This run uses the IHP SG13G2 PDK with a modified .lib file. The gates' delay, capacitance and power values were changed, so the results differ from those of the original IHP SG13G2. The other PDK files (.lef, .gds, wire RC) are unchanged.

### src/rtl/rst_seq.sv
// Staged reset sequencer: releases the peripheral, memory and core resets in order.
// A soft reset re-runs the memory and core stages. All outputs are registered.
//
// state  | meaning
// HOLD   | in reset, waiting for int_rst to deassert
// PERIPH | counting PERIPH_DLY before peripheral release
// MEM    | counting MEM_DLY before memory release
// INIT   | init_req high, waiting for init_done or timeout
// CORE   | counting CORE_DLY before core release
// RUN    | fully released
// FAULT  | memory init timed out, core held in reset
module rst_seq #(
    parameter int PERIPH_DLY   = 16,
    parameter int MEM_DLY      = 8,
    parameter int INIT_TIMEOUT = 1024,
    parameter int CORE_DLY     = 4,
    parameter int CNT_W        = 11
) (
    input  logic       clk_i,
    input  logic       int_rst_i,
    input  logic       soft_rst_req_i,
    input  logic       init_done_i,
    output logic       periph_rst_n_o,
    output logic       mem_rst_n_o,
    output logic       core_rst_n_o,
    output logic       init_req_o,
    output logic       sys_ready_o,
    output logic       init_timeout_o,
    output logic [2:0] seq_state_o
);

    localparam logic [2:0] ST_HOLD   = 3'd0;
    localparam logic [2:0] ST_PERIPH = 3'd1;
    localparam logic [2:0] ST_MEM    = 3'd2;
    localparam logic [2:0] ST_INIT   = 3'd3;
    localparam logic [2:0] ST_CORE   = 3'd4;
    localparam logic [2:0] ST_RUN    = 3'd5;
    localparam logic [2:0] ST_FAULT  = 3'd6;

    localparam logic [CNT_W-1:0] PERIPH_TC = CNT_W'(PERIPH_DLY - 1);
    localparam logic [CNT_W-1:0] MEM_TC    = CNT_W'(MEM_DLY - 1);
    localparam logic [CNT_W-1:0] INIT_TC   = CNT_W'(INIT_TIMEOUT - 1);
    localparam logic [CNT_W-1:0] CORE_TC   = CNT_W'(CORE_DLY - 1);

    logic [2:0]       state_q, state_d;
    logic [CNT_W-1:0] cnt_q, cnt_d;
    logic             periph_q, periph_d;
    logic             mem_q, mem_d;
    logic             init_req_q, init_req_d;
    logic             run_q, run_d;
    logic             timeout_q, timeout_d;
    logic             soft_hit;

    always_ff @(posedge clk_i) begin
        if (!int_rst_i) begin
            state_q    <= ST_HOLD;
            cnt_q      <= '0;
            periph_q   <= 1'b0;
            mem_q      <= 1'b0;
            init_req_q <= 1'b0;
            run_q      <= 1'b0;
            timeout_q  <= 1'b0;
        end else begin
            state_q    <= state_d;
            cnt_q      <= cnt_d;
            periph_q   <= periph_d;
            mem_q      <= mem_d;
            init_req_q <= init_req_d;
            run_q      <= run_d;
            timeout_q  <= timeout_d;
        end
    end

    always_comb begin
        state_d  = state_q;
        cnt_d    = cnt_q;
        soft_hit = soft_rst_req_i &&
                   (state_q inside {ST_MEM, ST_INIT, ST_CORE, ST_RUN, ST_FAULT});
        case (state_q)
            ST_HOLD:   state_d = ST_PERIPH;
            ST_PERIPH: begin
                cnt_d = cnt_q + CNT_W'(1);
                if (cnt_q == PERIPH_TC) state_d = ST_MEM;
            end
            ST_MEM: begin
                cnt_d = cnt_q + CNT_W'(1);
                if (cnt_q == MEM_TC) state_d = ST_INIT;
            end
            ST_INIT: begin
                cnt_d = cnt_q + CNT_W'(1);
                if (init_done_i)           state_d = ST_CORE;
                else if (cnt_q == INIT_TC) state_d = ST_FAULT;
            end
            ST_CORE: begin
                cnt_d = cnt_q + CNT_W'(1);
                if (cnt_q == CORE_TC) state_d = ST_RUN;
            end
            ST_RUN, ST_FAULT: ;
            default:   state_d = ST_HOLD;
        endcase
        // A soft restart in MEM stays in MEM, so the counter clear cannot rely on a state change
        if (soft_hit) begin
            state_d = ST_MEM;
            cnt_d   = '0;
        end else if (state_d != state_q) begin
            cnt_d = '0;
        end
    end

    // Outputs are registered images of the next state, so they change on the same edge as the state
    always_comb begin
        periph_d   = state_d inside {ST_MEM, ST_INIT, ST_CORE, ST_RUN, ST_FAULT};
        mem_d      = state_d inside {ST_INIT, ST_CORE, ST_RUN, ST_FAULT};
        init_req_d = (state_d == ST_INIT);
        run_d      = (state_d == ST_RUN);
        timeout_d  = timeout_q || (state_d == ST_FAULT);
    end

    assign periph_rst_n_o = periph_q;
    assign mem_rst_n_o    = mem_q;
    assign core_rst_n_o   = run_q;
    assign init_req_o     = init_req_q;
    assign sys_ready_o    = run_q;
    assign init_timeout_o = timeout_q;
    assign seq_state_o    = state_q;

endmodule

### config.mk
export PLATFORM = ihp-sg13g2
export DESIGN_NAME = rst_seq
export DESIGN_NICKNAME = d
export VERILOG_FILES = /design/src/rtl/rst_seq.sv
export SDC_FILE = /design/constraint.sdc
export NUM_CORES = 1
export LEC_CHECK = 0
export BUFFER_PORTS_ARGS = -buffer_cell sg13g2_buf_4
export CORE_AREA = 35 35 98 101
export CTS_CLUSTER_SIZE = 5
export DETAILED_ROUTE_END_ITERATION = 6
export DIE_AREA = 0 0 133 136
export LIB_FILES = /design/modified/sg13g2_stdcell_typ_1p20V_25C.lib
export PLACE_DENSITY_LB_ADDON = 0.15
export RECOVER_POWER = 100
export REMOVE_ABC_BUFFERS = 1
export SLEW_MARGIN = 40
export SYNTH_ARGS = -nofsm -noshare
export SYNTH_HDL_FRONTEND = slang
export SYNTH_SLANG_ARGS = --single-unit
export TNS_END_PERCENT = 100
### constraint.sdc
create_clock -name clk_i -period 2.9 [get_ports clk_i]
set_clock_uncertainty 0.1 [all_clocks]
set_input_delay 0.29 -clock clk_i [delete_from_list [all_inputs] [get_ports clk_i]]
set_output_delay 0.29 -clock clk_i [all_outputs]
set_load 0.03 [all_outputs]
### ihp-sg13g2_excerpts/config.mk
# From ihp-sg13g2/config.mk (excerpt)
# A value set with ?= is a default, which the design's own settings replace.
export DONT_USE_CELLS += \
sg13g2_lgcp_1 \
sg13g2_sighold \
sg13g2_slgcp_1 \
sg13g2_dfrbp_2
export CORE_MARGIN ?= 17.5
export PLACE_DENSITY ?= 0.65
export MIN_ROUTING_LAYER    ?= Metal2
export MAX_ROUTING_LAYER    ?= Metal5
### ihp-sg13g2_excerpts/tech.lef
# From ihp-sg13g2/lef/sg13g2_tech.lef (excerpt)
LAYER Metal2
  TYPE ROUTING ;
  DIRECTION VERTICAL ;
  PITCH 0.48 ;
  WIDTH 0.20 ;
END Metal2
LAYER Metal3
  TYPE ROUTING ;
  DIRECTION HORIZONTAL ;
  PITCH 0.42 ;
  WIDTH 0.20 ;
END Metal3
LAYER Metal4
  TYPE ROUTING ;
  DIRECTION VERTICAL ;
  PITCH 0.48 ;
  WIDTH 0.20 ;
END Metal4
LAYER Metal5
  TYPE ROUTING ;
  DIRECTION HORIZONTAL ;
  PITCH 0.42 ;
  WIDTH 0.20 ;
END Metal5
# From ihp-sg13g2/lef/sg13g2_stdcell.lef (excerpt)
SITE CoreSite
  CLASS CORE ;
  SIZE 0.48 BY 3.78 ;
END CoreSite
### ihp-sg13g2_excerpts/setRC.tcl
# From ihp-sg13g2/setRC.tcl (excerpt)
# Resistance in kohm and capacitance in pF, per um of wire. Final timing uses extracted values instead.
set_layer_rc -layer Metal2 -resistance 2.53519E-03 -capacitance 1.69121E-04
set_layer_rc -layer Metal3 -resistance 1.54329E-03 -capacitance 1.82832E-04
set_layer_rc -layer Metal4 -resistance 6.31424E-04 -capacitance 1.66454E-04
set_layer_rc -layer Metal5 -resistance 6.84051E-04 -capacitance 8.57431E-05
set_wire_rc -signal -resistance 2.07259E-03 -capacitance 1.73072E-04
set_wire_rc -clock -resistance 2.48603E-03 -capacitance 1.44812E-04
### ihp-sg13g2_excerpts/modified/cells.lib
/* Modified .lib (not the original IHP SG13G2 values) */
/* Excerpt of the modified library that the flow read. Cells: for some kinds of gate, the type with
   the most instances after synthesis of the first run. It also covers part of the worst setup path
   after synthesis of the first run. Delay tables are given for some arcs of that path, cut to the
   rows and columns near its slews and loads. Of an arc's conditions, only those that set its delay
   on the path are kept. The other tables are samples, cut to their first index points. Everything
   else is left out. */
/* /design/modified/sg13g2_stdcell_typ_1p20V_25C.lib (modified) */
library (sg13g2_stdcell_typ_1p20V_25C) {
  delay_model : table_lookup;
  capacitive_load_unit (1,pf);
  leakage_power_unit : "1pW";
  time_unit : "1ns";
  voltage_unit : "1V";
  nom_voltage : 1.2;
  power_lut_template (POWER_7x7ds1) {
    variable_1 : input_transition_time;
    variable_2 : total_output_net_capacitance;
  }
  lu_table_template (TIMING_DELAY_7x7ds1) {
    variable_1 : input_net_transition;
    variable_2 : total_output_net_capacitance;
  }
  power_lut_template (passive_POWER_7x1ds1) {
    variable_1 : input_transition_time;
  }
  cell (sg13g2_a22oi_1) {
    area : 10.8486;
    cell_leakage_power : 268.009;
    pin (Y) {
      direction : "output";
      function : "!((A1*A2)+(B1*B2))";
      max_capacitance : 0.3;
      timing () {
        related_pin : "A1";
        timing_sense : negative_unate;
        timing_type : combinational;
        cell_rise (TIMING_DELAY_7x7ds1) {
          index_1 ("0.0186, 0.0966, 0.174");
          index_2 ("0.001, 0.0234");
          values ( \
            "0.048127, 0.165139", \
            "0.0730049, 0.194782", \
            "0.0877989, 0.219455" \
          );
        }
      }
    }
    pin (A1) {
      direction : "input";
      capacitance : 0.00313465;
    }
    pin (A2) {
      direction : "input";
      capacitance : 0.00312665;
    }
    pin (B1) {
      direction : "input";
      capacitance : 0.00306825;
    }
    pin (B2) {
      direction : "input";
      capacitance : 0.00304554;
    }
  }
  cell (sg13g2_and2_1) {
    area : 9.072;
    cell_leakage_power : 275.22;
    pin (X) {
      direction : "output";
      function : "(A*B)";
      max_capacitance : 0.3;
    }
    pin (A) {
      direction : "input";
      capacitance : 0.00312735;
    }
    pin (B) {
      direction : "input";
      capacitance : 0.00311943;
    }
  }
  cell (sg13g2_and4_2) {
    area : 16.3296;
    pin (X) {
      direction : "output";
      function : "(A*B*C*D)";
      max_capacitance : 0.6;
      timing () {
        related_pin : "C";
        timing_sense : positive_unate;
        timing_type : combinational;
        cell_rise (TIMING_DELAY_7x7ds1) {
          index_1 ("0.0966, 0.174");
          index_2 ("0.001, 0.0468");
          values ( \
            "0.287723, 0.435883", \
            "0.322631, 0.472504" \
          );
        }
      }
    }
    pin (A) {
      direction : "input";
      capacitance : 0.00291961;
    }
    pin (B) {
      direction : "input";
      capacitance : 0.00306587;
    }
    pin (C) {
      direction : "input";
      capacitance : 0.00306318;
    }
    pin (D) {
      direction : "input";
      capacitance : 0.00307143;
    }
  }
  cell (sg13g2_buf_1) {
    area : 7.2576;
    cell_leakage_power : 253.729;
    pin (X) {
      direction : "output";
      function : "A";
      max_capacitance : 0.3;
      timing () {
        related_pin : "A";
        timing_sense : positive_unate;
        timing_type : combinational;
        cell_rise (TIMING_DELAY_7x7ds1) {
          index_1 ("0.0186, 0.0966, 0.174");
          index_2 ("0.001, 0.0234");
          values ( \
            "0.0462218, 0.107243", \
            "0.0771661, 0.138782", \
            "0.0965228, 0.158824" \
          );
        }
      }
    }
    pin (A) {
      direction : "input";
      capacitance : 0.00237656;
    }
  }
  cell (sg13g2_dfrbpq_1) {
    area : 48.9888;
    cell_leakage_power : 709.617;
    pin (Q) {
      direction : "output";
      function : "IQ";
      max_capacitance : 0.3;
      timing () {
        related_pin : "CLK";
        timing_sense : non_unate;
        timing_type : rising_edge;
        cell_rise (TIMING_DELAY_7x7ds1) {
          index_1 ("0.0186, 0.0966");
          index_2 ("0.001, 0.0234, 0.039");
          values ( \
            "0.190701, 0.270298, 0.323144", \
            "0.236537, 0.316836, 0.369823" \
          );
        }
      }
    }
    pin (CLK) {
      direction : "input";
      capacitance : 0.00337901;
      internal_power () {
        rise_power (passive_POWER_7x1ds1) {
          index_1 ("0.0186, 0.0966, 0.174");
          values ( \
            "0.00729089, 0.00703593, 0.00705335" \
          );
        }
      }
    }
    pin (D) {
      direction : "input";
      capacitance : 0.00173194;
    }
    pin (RESET_B) {
      direction : "input";
      capacitance : 0.00620573;
    }
    ff (IQ,IQN) {
      clear : "RESET_B'";
      clocked_on : "CLK";
      next_state : "D";
    }
  }
  cell (sg13g2_inv_1) {
    area : 5.4432;
    cell_leakage_power : 168.849;
    pin (Y) {
      direction : "output";
      function : "!(A)";
      max_capacitance : 0.3;
      timing () {
        related_pin : "A";
        timing_sense : negative_unate;
        timing_type : combinational;
        cell_rise (TIMING_DELAY_7x7ds1) {
          index_1 ("0.0186, 0.0966, 0.174");
          index_2 ("0.001, 0.0234");
          values ( \
            "0.0205647, 0.0848969", \
            "0.0398334, 0.127379", \
            "0.0494593, 0.16103" \
          );
        }
      }
    }
    pin (A) {
      direction : "input";
      capacitance : 0.00346961;
    }
  }
  cell (sg13g2_nand2_1) {
    area : 7.2576;
    cell_leakage_power : 127.556;
    pin (Y) {
      direction : "output";
      function : "!(A*B)";
      max_capacitance : 0.3;
    }
    pin (A) {
      direction : "input";
      capacitance : 0.00328996;
    }
    pin (B) {
      direction : "input";
      capacitance : 0.00339506;
    }
  }
  cell (sg13g2_nand4_1) {
    area : 10.8864;
    pin (Y) {
      direction : "output";
      function : "!(A*B*C*D)";
      max_capacitance : 0.3;
      timing () {
        related_pin : "A";
        timing_sense : negative_unate;
        timing_type : combinational;
        cell_fall (TIMING_DELAY_7x7ds1) {
          index_1 ("0.0186, 0.0966, 0.174");
          index_2 ("0.001, 0.0234");
          values ( \
            "0.0862847, 0.356677", \
            "0.125759, 0.406947", \
            "0.153572, 0.457145" \
          );
        }
      }
    }
    pin (A) {
      direction : "input";
      capacitance : 0.00327297;
    }
    pin (B) {
      direction : "input";
      capacitance : 0.00343179;
    }
    pin (C) {
      direction : "input";
      capacitance : 0.00345314;
    }
    pin (D) {
      direction : "input";
      capacitance : 0.00341925;
    }
  }
  cell (sg13g2_nor2_1) {
    area : 7.2576;
    cell_leakage_power : 146.775;
    pin (Y) {
      direction : "output";
      function : "!(A+B)";
      max_capacitance : 0.3;
      timing () {
        related_pin : "B";
        timing_sense : negative_unate;
        timing_type : combinational;
        cell_fall (TIMING_DELAY_7x7ds1) {
          index_1 ("0.0966, 0.174, 0.3294");
          index_2 ("0.001, 0.0234");
          values ( \
            "0.0639308, 0.177276", \
            "0.0807245, 0.228152", \
            "0.101926, 0.304227" \
          );
        }
      }
      internal_power () {
        related_pin : "B";
        rise_power (POWER_7x7ds1) {
          index_1 ("0.0186, 0.0966, 0.174");
          index_2 ("0.001, 0.0234");
          values ( \
            "0.00124528, 0.00147819", \
            "0.00119877, 0.00133699", \
            "0.00128468, 0.00132466" \
          );
        }
      }
    }
    pin (A) {
      direction : "input";
      capacitance : 0.00346638;
    }
    pin (B) {
      direction : "input";
      capacitance : 0.00332773;
    }
  }
  cell (sg13g2_o21ai_1) {
    area : 9.072;
    cell_leakage_power : 335.596;
    pin (Y) {
      direction : "output";
      function : "!((A1+A2)*B1)";
      max_capacitance : 0.3;
      timing () {
        related_pin : "A1";
        timing_sense : negative_unate;
        timing_type : combinational;
        cell_rise (TIMING_DELAY_7x7ds1) {
          index_1 ("0.0186, 0.0966");
          index_2 ("0.001, 0.0234");
          values ( \
            "0.0748625, 0.250462", \
            "0.10679, 0.286756" \
          );
        }
      }
    }
    pin (A1) {
      direction : "input";
      capacitance : 0.00340527;
    }
    pin (A2) {
      direction : "input";
      capacitance : 0.00337401;
    }
    pin (B1) {
      direction : "input";
      capacitance : 0.00324173;
    }
  }
  cell (sg13g2_or4_1) {
    area : 14.5152;
    cell_leakage_power : 178.717;
    pin (X) {
      direction : "output";
      function : "(A+B+C+D)";
      max_capacitance : 0.3;
      timing () {
        related_pin : "A";
        timing_sense : positive_unate;
        timing_type : combinational;
        cell_rise (TIMING_DELAY_7x7ds1) {
          index_1 ("0.0186, 0.0966");
          index_2 ("0.001, 0.0234");
          values ( \
            "0.078358, 0.159142", \
            "0.128331, 0.208937" \
          );
        }
      }
    }
    pin (A) {
      direction : "input";
      capacitance : 0.00305366;
    }
    pin (B) {
      direction : "input";
      capacitance : 0.00294664;
    }
    pin (C) {
      direction : "input";
      capacitance : 0.00290798;
    }
    pin (D) {
      direction : "input";
      capacitance : 0.0028111;
    }
  }
  cell (sg13g2_tiehi) {
    area : 7.2576;
    cell_leakage_power : 92.9058;
    pin (L_HI) {
      direction : "output";
      function : "1";
    }
  }
  cell (sg13g2_xnor2_1) {
    area : 14.5152;
    pin (Y) {
      direction : "output";
      function : "!(A^B)";
      max_capacitance : 0.3;
      timing () {
        related_pin : "B";
        timing_sense : positive_unate;
        timing_type : combinational;
        when : "A";
        cell_rise (TIMING_DELAY_7x7ds1) {
          index_1 ("0.0966, 0.174, 0.3294");
          index_2 ("0.001, 0.0234");
          values ( \
            "0.144477, 0.242873", \
            "0.175218, 0.274902", \
            "0.21864, 0.321919" \
          );
        }
      }
    }
    pin (A) {
      direction : "input";
      capacitance : 0.00466609;
    }
    pin (B) {
      direction : "input";
      capacitance : 0.0042233;
    }
  }
  cell (sg13g2_xor2_1) {
    area : 14.5152;
    cell_leakage_power : 247.655;
    pin (X) {
      direction : "output";
      function : "(A^B)";
      max_capacitance : 0.3;
      internal_power () {
        related_pin : "B";
        rise_power (POWER_7x7ds1) {
          index_1 ("0.0186, 0.0966, 0.174");
          index_2 ("0.001, 0.0234");
          values ( \
            "0.0062341, 0.00586677", \
            "0.00562273, 0.00557403", \
            "0.00548618, 0.00550476" \
          );
        }
      }
    }
    pin (A) {
      direction : "input";
      capacitance : 0.00476857;
    }
    pin (B) {
      direction : "input";
      capacitance : 0.00426256;
    }
  }
}
The following results are with the modified .lib, not the original.
# Cells and area after synthesis of the first run, for the excerpt's cell types

Instances and area:

| cell type        | count | total area (sq um) |
|---|---|---|
| dfrbpq_1         | 19    | 930.8 |
| nor2_1           | 18    | 130.6 |
| xor2_1           | 7     | 101.6 |
| o21ai_1          | 7     | 63.5 |
| xnor2_1          | 5     | 72.6 |
| and2_1           | 5     | 45.4 |
| nand2_1          | 5     | 36.3 |
| inv_1            | 5     | 27.2 |
| nand4_1          | 4     | 43.5 |
| or4_1            | 3     | 43.5 |
| a22oi_1          | 3     | 32.5 |
| buf_1            | 3     | 21.8 |
| and4_2           | 1     | 16.3 |
| tiehi            | 1     | 7.3 |
| other types (15) | 26    | 301.2 |
| all cells        | 112   | 1,874.2 |

# Cell delays on the worst setup path before layout of the first run

Ideal clock, no wire load.

Path type: flip-flop to flip-flop
Launch clock arrival: 0.0000 ns

Arcs:

| cell type | timing arc | transitions  | slew at the input (ns) | output load (pF) | arc delay (ns) | arrival at the output (ns) |
|---|---|---|---|---|---|---|
| dfrbpq_1  | CLK -> Q   | rise -> rise | 0.0000                 | 0.0216           | 0.2529         | 0.2529 |
| and4_2    | C -> X     | rise -> rise | 0.1174                 | 0.0138           | 0.3386         | 0.5914 |
| nand4_1   | A -> Y     | rise -> fall | 0.0953                 | 0.0168           | 0.3239         | 0.9154 |
| nor3_2    | C -> Y     | fall -> rise | 0.3316                 | 0.0042           | 0.1816         | 1.0970 |
| xnor2_1   | B -> Y     | rise -> rise | 0.1595                 | 0.0034           | 0.1802         | 1.2771 |
| nor2_1    | B -> Y     | rise -> fall | 0.1177                 | 0.0017           | 0.0726         | 1.3497 |

Arrival time: 1.3497 ns
Required time: 2.6444 ns
Setup slack: 1.2947 ns

The following results are with the modified .lib, not the original.
==> results.sh, run 1 <==
export IMPL_drtIter0Drc=38
export IMPL_num_io_pins=13
export IMPL_grt_pass1_wl_um=4560
export IMPL_cp_start_kind="register"
export IMPL_cts_max_level=2
export IMPL_rsz0062_at_grt="false"
export IMPL_drtAntennaViolNets=0
export IMPL_yosysTopAreaCell="dfrbpq_1"
export IMPL_root_buffer="buf_2"
export IMPL_cts_resized=0
export IMPL_worstSetupEndpointType="register"
export IMPL_worstPathRequired_ps=2800
export IMPL_start_util_pct=49.3
export IMPL_synth_top_cell_area_share_pct=49.7
export IMPL_design_core_area_um2=3800
export IMPL_finalHoldViolCount=0
export IMPL_track_usage_pct=2.31
export IMPL_ys_warn_count=1
export IMPL_grt_remaining_overflow=0
export IMPL_holdPathStages=3
export IMPL_gp_congestion=0.458
export IMPL_wl_metal3_um=1170
export IMPL_die_area_um2=18100
export IMPL_clk_latency_ps=180
export IMPL_finalCritPeriodShare_pct=64.9
export IMPL_synth_area_per_cell_um2=16.7
export IMPL_critPathMaxFanout=6
export IMPL_r2r_cells=5
export IMPL_p_per_area_nw_per_um2=158
export IMPL_firstDrtPassIters=4
export IMPL_drc=0
export IMPL_period_needed_ps=1880
export IMPL_clock_path_buffers=2
export IMPL_drv_fanout=0
export IMPL_relSlewSlack_pct=84.0
export IMPL_synth_area_um2=1870
export IMPL_final_layout_size_suffix_gt1_share_pct=6.80
export IMPL_metal2_length_um=1640
export IMPL_synth_seq_cells=19
export IMPL_clk_pin_slew_ps=60
export IMPL_antenna_found_initial=0
export IMPL_fp_dieH_um=136
export IMPL_ir_drop_uv=780
export IMPL_synthCells=112
export IMPL_worst_setup_path_type="reg -> reg"
export IMPL_taps=0
export IMPL_insertedDiodeCount=0
export IMPL_synth_seq_area_share_pct=49.7
export IMPL_yosysUniqueCellTypes=29
export IMPL_grt_pass1_vias=787
export IMPL_cts_setup_buffers=0
export IMPL_status="complete, no violations"
export IMPL_ys_top_cells_by_area="dfrbpq_1 50%, nor2_1 7.0%, xor2_1 5.4%"
export IMPL_grt_max_degree=9
export IMPL_setup_viol=0
export IMPL_route_metal4_wl_um=51
export IMPL_placementRows=16
export IMPL_cts_hold_buffers=0
export IMPL_dpl_hpwl_um=2340
export IMPL_fin_setup_tns_ps=0
export IMPL_leakage_uw=0.176
export IMPL_vias_per_cell=5.39
export IMPL_cts_sinks=19
export IMPL_place_area_um2=2150
export IMPL_wire_per_inst_um=19.4
export IMPL_port_buffers=12
export IMPL_num_vias=793
export IMPL_max_freq_ghz=0.532
export IMPL_cts_made_buffers=5
export IMPL_cp_arrival_ps=1780
export IMPL_worstMarginPinSlew_ps=402
export IMPL_wl_um=2860
export IMPL_design_area_um2=2140
export IMPL_syn2layout_area_growth_pct=14.0
export IMPL_report_final_slew_viol_count=0
export IMPL_cts_tree="done"
export IMPL_drv_cap=0
export IMPL_die_w_um=133
export IMPL_min_path_type="in -> reg"
export IMPL_fin_nets=152
==> flip-flops by register name, summed over array words and instances, names as in the netlist <==
register and flops:
cnt_q 11, seq_state_o 3, core_rst_n_o 1, init_req_o 1, init_timeout_o 1, mem_rst_n_o 1
periph_rst_n_o 1
==> worst paths after layout <==
| check | start | end | slack, ps |
|---|---|---|---|
| hold / removal | int_rst_i | init_timeout_o | 210 |
| setup reg to reg | cnt_q[0] | cnt_q[10] | 1020 |
| hold reg to reg | init_timeout_o | init_timeout_o | 280 |
| setup / recovery | cnt_q[0] | cnt_q[10] | 1020 |
==> cell usage in the layout (no fill, tap or decap), types with 4 or more instances in the layout <==
cell type | synthesis | routed
dfrbpq_1 | 19 | 19
nor2_1 | 18 | 18
nand4_1 | 4 | 4
inv_1 | 5 | 6
tiehi | 1 | 19
buf_2 | 1 | 5
o21ai_1 | 7 | 7
xnor2_1 | 5 | 5
and2_1 | 5 | 5
nand2_1 | 5 | 5
xor2_1 | 7 | 7
buf_1 | 3 | 13
==> stage by stage <==
step                hold slack (ps)  utilization [%]  std cells  setup slack (ps)  total power (uW)
floorplan                       317                -        125              1190               253
global placement                261             56.6        141              1080               259
detailed placement              276             56.6        141              1070               260
CTS                             203             58.0        147              1040               341
global route                    223             56.2        147               874               353
finish                          209             56.2        147              1020               337
==> critical path, stage by stage (launching register included) <==
cell and delay (ps):
dfrbpq_1 310, and4_1 370, nand4_1 410, nor2_1 220, xnor2_1 170, nor2_1 130
==> area by class of cell <==
cell class | count | area, um2
Clock buffer | 5 | 45.4
Clock inverter | 1 | 5.44
Fill cell | 221 | 1670
Inverter | 5 | 27.2
Multi-Input combinational cell | 82 | 853
Sequential cell | 19 | 931
Tie cell | 19 | 138
Timing Repair Buffer | 16 | 138
==> synth_stat cells <==
| cell type | n |
|---|---|
| or4_1 | 3 |
| nor2_1 | 18 |
| dfrbpq_1 | 19 |
| and2_1 | 5 |
| nand2_1 | 5 |
| o21ai_1 | 7 |
| buf_1 | 3 |
| nand4_1 | 4 |
| a22oi_1 | 3 |
| a21o_1 | 2 |
| nor2b_1 | 2 |
| xor2_1 | 7 |
| nand2b_1 | 3 |
| and3_1 | 2 |
| inv_1 | 5 |
| nor3_1 | 2 |
| buf_8 | 1 |
| or2_1 | 2 |
| nor3_2 | 1 |
| tiehi | 1 |
| xnor2_1 | 5 |
| a221oi_1 | 2 |
| or3_1 | 2 |
| nor4_1 | 1 |
| buf_2 | 1 |
| nand3_1 | 3 |
| or3_2 | 1 |
| and4_2 | 1 |
| nand3b_1 | 1 |
==> report_power, final <==
group          switching (uW)  internal [uW]  total (uW)
sequential              0.970            234         235
clock                    60.1           21.3        81.5
combinational            14.7           6.13        20.8
total                    75.7            261         337
==> kinds of logic (layout without fill, tap and decap cells) <==
kind of cell              count (synthesis)  count (layout)  synth area share, %
and+or+nand+nor                          56              56                 28.3
buffers and inverters                    10              27                 4.36
xor gates and xnor gates                 12              12                 9.29
AOI/OAI and AO/OA                        14              14                 8.03
DFF                                      19              19                 49.7
other                                     1              19                0.387
==> metal layers <==
metal,global-route usage (%),vias up,share of wire [%]
Metal1,-,445,-
Metal2,5.83,336,57
Metal3,3.65,12,41
Metal4,0,0,1.8
Metal5,0,-,0
Power figures use the tool's default switching activity.
==> run 2: changes to the inputs <==
Clock period 2.9 ns to 1.7 ns, I/O delays scaled along.
The following results are with the modified .lib, not the original.
==> run 2 against run 1 <==
Die area stayed put. Critical path type unchanged. Largest power group unchanged. Clock power is 75% higher. Sequential share of layout area is 1.8 points lower.
==> results.sh, run 2 (synthesis gave the netlist of run 1 again) <==
export IMPL_die_w_um=133
export IMPL_p_sw_share_pct=23.2
export IMPL_layout_commonest_cell="buf_1"
export IMPL_cts_max_level=2
export IMPL_p_int_uw=446
export IMPL_comb_power_share_pct=6.4
export IMPL_p_switching_uw=135
export IMPL_firstDrtPassIters=4
export IMPL_p_per_area_nw_per_um2=260
export IMPL_syn2layout_area_growth_pct=19.5
export IMPL_setup_ws_ps=109
export IMPL_worst_setup_path_type="reg -> reg"
export IMPL_p_seq_share_pct=69.0
export IMPL_critPathMaxFanout=4
export IMPL_cts_sinks=19
export IMPL_place_area_um2=2220
export IMPL_drv_cap=0
export IMPL_num_vias=821
export IMPL_drv_fanout=0
export IMPL_port_buffers=12
export IMPL_cp_arrival_ps=1530
export IMPL_relSlewSlack_pct=90.9
export IMPL_period_needed_ps=1590
export IMPL_ir_drop_uv=1520
export IMPL_wl_um=3170
export IMPL_cp_start_kind="register"
export IMPL_clock_path_buffers=2
export IMPL_track_usage_pct=2.57
export IMPL_gp_congestion=0.464
export IMPL_fp_dieH_um=136
export IMPL_num_io_pins=13
export IMPL_leakage_uw=0.170
export IMPL_placementRows=16
export IMPL_largest_reg_flops=11
export IMPL_drtAntennaViolNets=0
export IMPL_clk_pin_slew_ps=60
export IMPL_dpl_hpwl_um=2560
export IMPL_wire_per_inst_um=20.2
export IMPL_grt_pass1_vias=858
export IMPL_antenna_found_initial=0
export IMPL_worstSetupEndpointType="register"
export IMPL_worstPathRequired_ps=1640
export IMPL_cts_tree="done"
export IMPL_taps=0
export IMPL_finalHoldViolCount=0
export IMPL_status="complete, no violations"
export IMPL_start_util_pct=49.3
export IMPL_die_area_um2=18100
export IMPL_grt_remaining_overflow=0
export IMPL_place_ws_ps=53.3
export IMPL_fin_nets=162
export IMPL_setup_viol=0
export IMPL_grt_max_degree=9
export IMPL_vias_per_cell=5.23
export IMPL_drc=0
export IMPL_rsz0062_at_grt="false"
export IMPL_clk_latency_ps=180
export IMPL_drtIter0Drc=24
export IMPL_min_path_type="in -> reg"
export IMPL_grt_pass1_wl_um=5080
export IMPL_regMostFlops="cnt_q"
export IMPL_max_freq_ghz=0.628
export IMPL_worstMarginPinSlew_ps=227
export IMPL_clockPowerShare_pct=24.6
export IMPL_design_area_um2=2240
export IMPL_final_cell_mix="20 x buf_1, 19 x tiehi, 18 x nor2_1"
export IMPL_finalCritPeriodShare_pct=93.6
export IMPL_design_core_area_um2=3800
export IMPL_final_layout_size_suffix_gt1_share_pct=11.5
export IMPL_report_final_slew_viol_count=0
export IMPL_insertedDiodeCount=0
export IMPL_cts_made_buffers=5
export IMPL_root_buffer="buf_2"
-- run 2: cell types whose count changed in the layout (fill, tap and decap cells not counted), moves of 2 or more --
cell	delta
dfrbpq_2	+2
dfrbpq_1	-2
buf_1	+7
buf_2	+2
-- run 2: final timing paths --
| kind | from | end | slack (ps) | depth (start not counted) |
|---|---|---|---|---|
| setup / recovery | cnt_q[8] | cnt_q[3] | 110 | 6 |
| hold / removal | int_rst_i | init_timeout_o | 90 | 3 |
| hold reg to reg | init_timeout_o | init_timeout_o | 280 | 2 |
| setup reg to reg | cnt_q[8] | cnt_q[3] | 110 | 6 |
-- run 2: power groups by stage --
stage,clock network (uW),logic (uW),registers [uW]
finish,143,37.1,401
CTS,151,36.4,401
global placement,0,36.2,408
floorplan,0,22.2,410
detailed placement,0,36.3,408
global route,167,42.0,400
-- run 2: metrics by stage --
| step | hold slack (ps) | std cells | power [uW] | utilization (%) | setup TNS [ps] |
|---|---|---|---|---|---|
| after floorplan | 204 | 125 | 432 | - | -124 |
| after global placement | 259 | 150 | 444 | 58.4 | 0 |
| after detailed placement | 273 | 150 | 445 | 58.4 | 0 |
| after CTS | 76.5 | 156 | 589 | 59.7 | 0 |
| after global routing | 74.9 | 157 | 609 | 58.9 | 0 |
| final | 87.1 | 157 | 582 | 58.9 | 0 |
-- run 2: per-layer routing --
metal   wire (um)  track usage, %  up-vias
Metal5          0               0        -
Metal4         74               0        0
Metal3       1230            3.95       19
Metal2       1870            6.64      335
Metal1          -               -      467
-- run 2: critical path, cell delays in order, from the launching register on --
cell and delay (ps):
dfrbpq_1 260, or4_1 310, or4_1 280, a221oi_1 140
nand2b_1 160, buf_1 120, nor2_1 90
-- run 2: what timing repair did --
item                       4_1_cts  5_1_grt
hold buffers                     0        0
gates resized for setup          0        5
setup buffers                    0        1
setup endpoints to repair        0       17
-- run 2: area by class of cell --
cell class,count,area (um2)
clock inverters,1,5.44
tie cells,19,138
repair buffers,26,221
fillers,218,1560
multi-input cells,82,867
clock buffers,5,45.4
flip-flops and latches,19,934
inverters,5,27.2
==> run 3: changes to the inputs <==
Settings changed: SETUP_SLACK_MARGIN set to 0.3.
The following results are with the modified .lib, not the original.
==> run 3 against run 2 <==
Final cell count increased by 13%. Count of clock-buffer cells in the layout unchanged. Utilization increased by 5.6 points. Worst setup slack got worse by 4.0 ps. Sequential share of layout area decreased by 3.0 points. Non-clock buffer count increased by 20. Global-route usage increased by 0.27 points. Register-to-register slack about the same. Die area unchanged. Maximum frequency decreased by 0.25%. Hold slack got worse by 2.6 ps. Largest cell class unchanged.
==> results.sh, run 3 (synthesis gave the netlist of run 1 again) <==
export IMPL_status="complete, no violations"
export IMPL_metal2_length_um=2130
export IMPL_final_util_pct=64.5
export IMPL_fin_nets=182
export IMPL_firstDrtPassIters=6
export IMPL_track_usage_pct=2.84
export IMPL_report_final_slew_viol_count=0
export IMPL_taps=0
export IMPL_route_metal4_wl_um=224
export IMPL_drv_fanout=0
export IMPL_drv_cap=0
export IMPL_grt_pass1_vias=936
export IMPL_grt_pass1_wl_um=5640
export IMPL_crit_path_end="cnt_q[5]"
export IMPL_worstPathRequired_ps=1640
export IMPL_setup_viol=0
export IMPL_layout_commonest_cell="buf_1"
export IMPL_design_area_um2=2450
export IMPL_critPathMaxFanout=7
export IMPL_timing_rr_start="cnt_q[0]"
export IMPL_clk_pin_slew_ps=70
export IMPL_fp_dieH_um=136
export IMPL_largest_reg_flops=11
export IMPL_rsz0062_at_grt="true"
export IMPL_drtAntennaViolNets=0
export IMPL_finalCritPeriodShare_pct=93.8
export IMPL_reg2reg_slack_ps=100
export IMPL_p_per_area_nw_per_um2=240
export IMPL_total_power_uw=589
export IMPL_root_buffer="buf_2"
export IMPL_syn2layout_area_growth_pct=30.8
export IMPL_finalHoldViolCount=0
export IMPL_antenna_found_initial=0
export IMPL_cp_start_kind="register"
export IMPL_final_layout_size_suffix_gt1_share_pct=22.0
export IMPL_design_core_area_um2=3800
export IMPL_clock_path_buffers=2
export IMPL_cts_made_buffers=5
export IMPL_worstSetupEndpointType="register"
export IMPL_placementRows=16
export IMPL_port_buffers=12
export IMPL_cts_sinks=19
export IMPL_wl_um=3650
export IMPL_die_w_um=133
export IMPL_die_area_um2=18100
export IMPL_r2r_cells=8
export IMPL_cts_tree="done"
export IMPL_rr_endpoint="cnt_q[5]"
export IMPL_highest_layer="Metal5"
export IMPL_ir_drop_uv=2000
export IMPL_leakage_uw=0.156
export IMPL_vias_per_cell=5.40
export IMPL_num_io_pins=13
export IMPL_relSlewSlack_pct=90.3
export IMPL_place_area_um2=2220
export IMPL_dpl_hpwl_um=2560
export IMPL_insertedDiodeCount=0
export IMPL_cp_arrival_ps=1530
export IMPL_max_freq_ghz=0.627
export IMPL_drtIter0Drc=28
export IMPL_num_vias=955
export IMPL_cts_max_level=2
export IMPL_min_path_type="in -> reg"
export IMPL_final_cell_mix="34 x buf_1, 19 x tiehi, 11 x nor2_1"
export IMPL_worst_setup_path_type="reg -> reg"
export IMPL_gp_congestion=0.464
export IMPL_period_needed_ps=1600
export IMPL_start_util_pct=49.3
export IMPL_worstMarginPinSlew_ps=242
export IMPL_wire_per_inst_um=20.6
export IMPL_crit_start="cnt_q[0]"
export IMPL_wl_metal3_um=1280
export IMPL_cts_hold_buffers=0
export IMPL_clk_latency_ps=190
export IMPL_grt_remaining_overflow=0
export IMPL_drc=0
export IMPL_grt_max_degree=9
export IMPL_regMostFlops="cnt_q"
-- run 3: cell types whose count changed in the layout (fill, tap and decap cells not counted) --
cell and change:
buf_2 +3, dfrbpq_2 +8, buf_4 +3, nor2_2 +7, dfrbpq_1 -8, buf_1 +14, nor2_1 -7
-- run 3: how the worst min path moves through the flow --
| stage | from | end | cells past startpoint |
|---|---|---|---|
| 6_report | int_rst_i | init_timeout_o | 3 |
| 3_5_place_dp | init_timeout_o | init_timeout_o | 2 |
| 4_1_cts | int_rst_i | init_timeout_o | 3 |
| 2_1_floorplan | int_rst_i | init_timeout_o | 2 |
| 5_1_grt | int_rst_i | init_timeout_o | 3 |
| 3_3_place_gp | init_timeout_o | init_timeout_o | 2 |
-- run 3: critical path: stages, from the launching register on --
cell      delay [ps]
dfrbpq_2         260
nand4_1          170
buf_1            100
buf_2             70
or4_1            210
a221oi_1         160
nand2b_1         180
buf_4            130
nor2_1            60
-- run 3: area by class of cell --
type                            instances  area (um2)
Fill cell                             208        1350
Sequential cell                        19         949
Multi-Input combinational cell         82         893
Timing Repair Buffer                   46         394
Tie cell                               19         138
Clock buffer                            5        45.4
Inverter                                5        27.2
Clock inverter                          1        5.44
-- run 3: power breakdown --
part | internal [uW] | switching (uW)
sequential | 399 | 2.93
clock | 36.5 | 109
combinational | 13.6 | 28.1
-- run 3: stage by stage --
step                      worst slack (ps)  TNS, ps  std cells  hold slack [ps]
after floorplan                      -11.3     -124        125              204
after global placement                97.5        0        150              259
after detailed placement              53.3        0        150              273
after CTS                              171        0        171             76.4
after global routing                  22.4        0        177             74.8
final                                  105        0        177             84.5
-- run 3: layer usage --
metal   vias to the layer above  global-route usage, %
Metal3                       58                   4.01
Metal5                        -                      0
Metal2                      383                   7.71
Metal1                      510                      -
Metal4                        4                  0.101
-- run 3: what timing repair did --
item	4_1_cts	5_1_grt
endpoints found under the setup margin	19	19
setup buffers	15	6
resized for setup	30	2
pin swaps	24	4
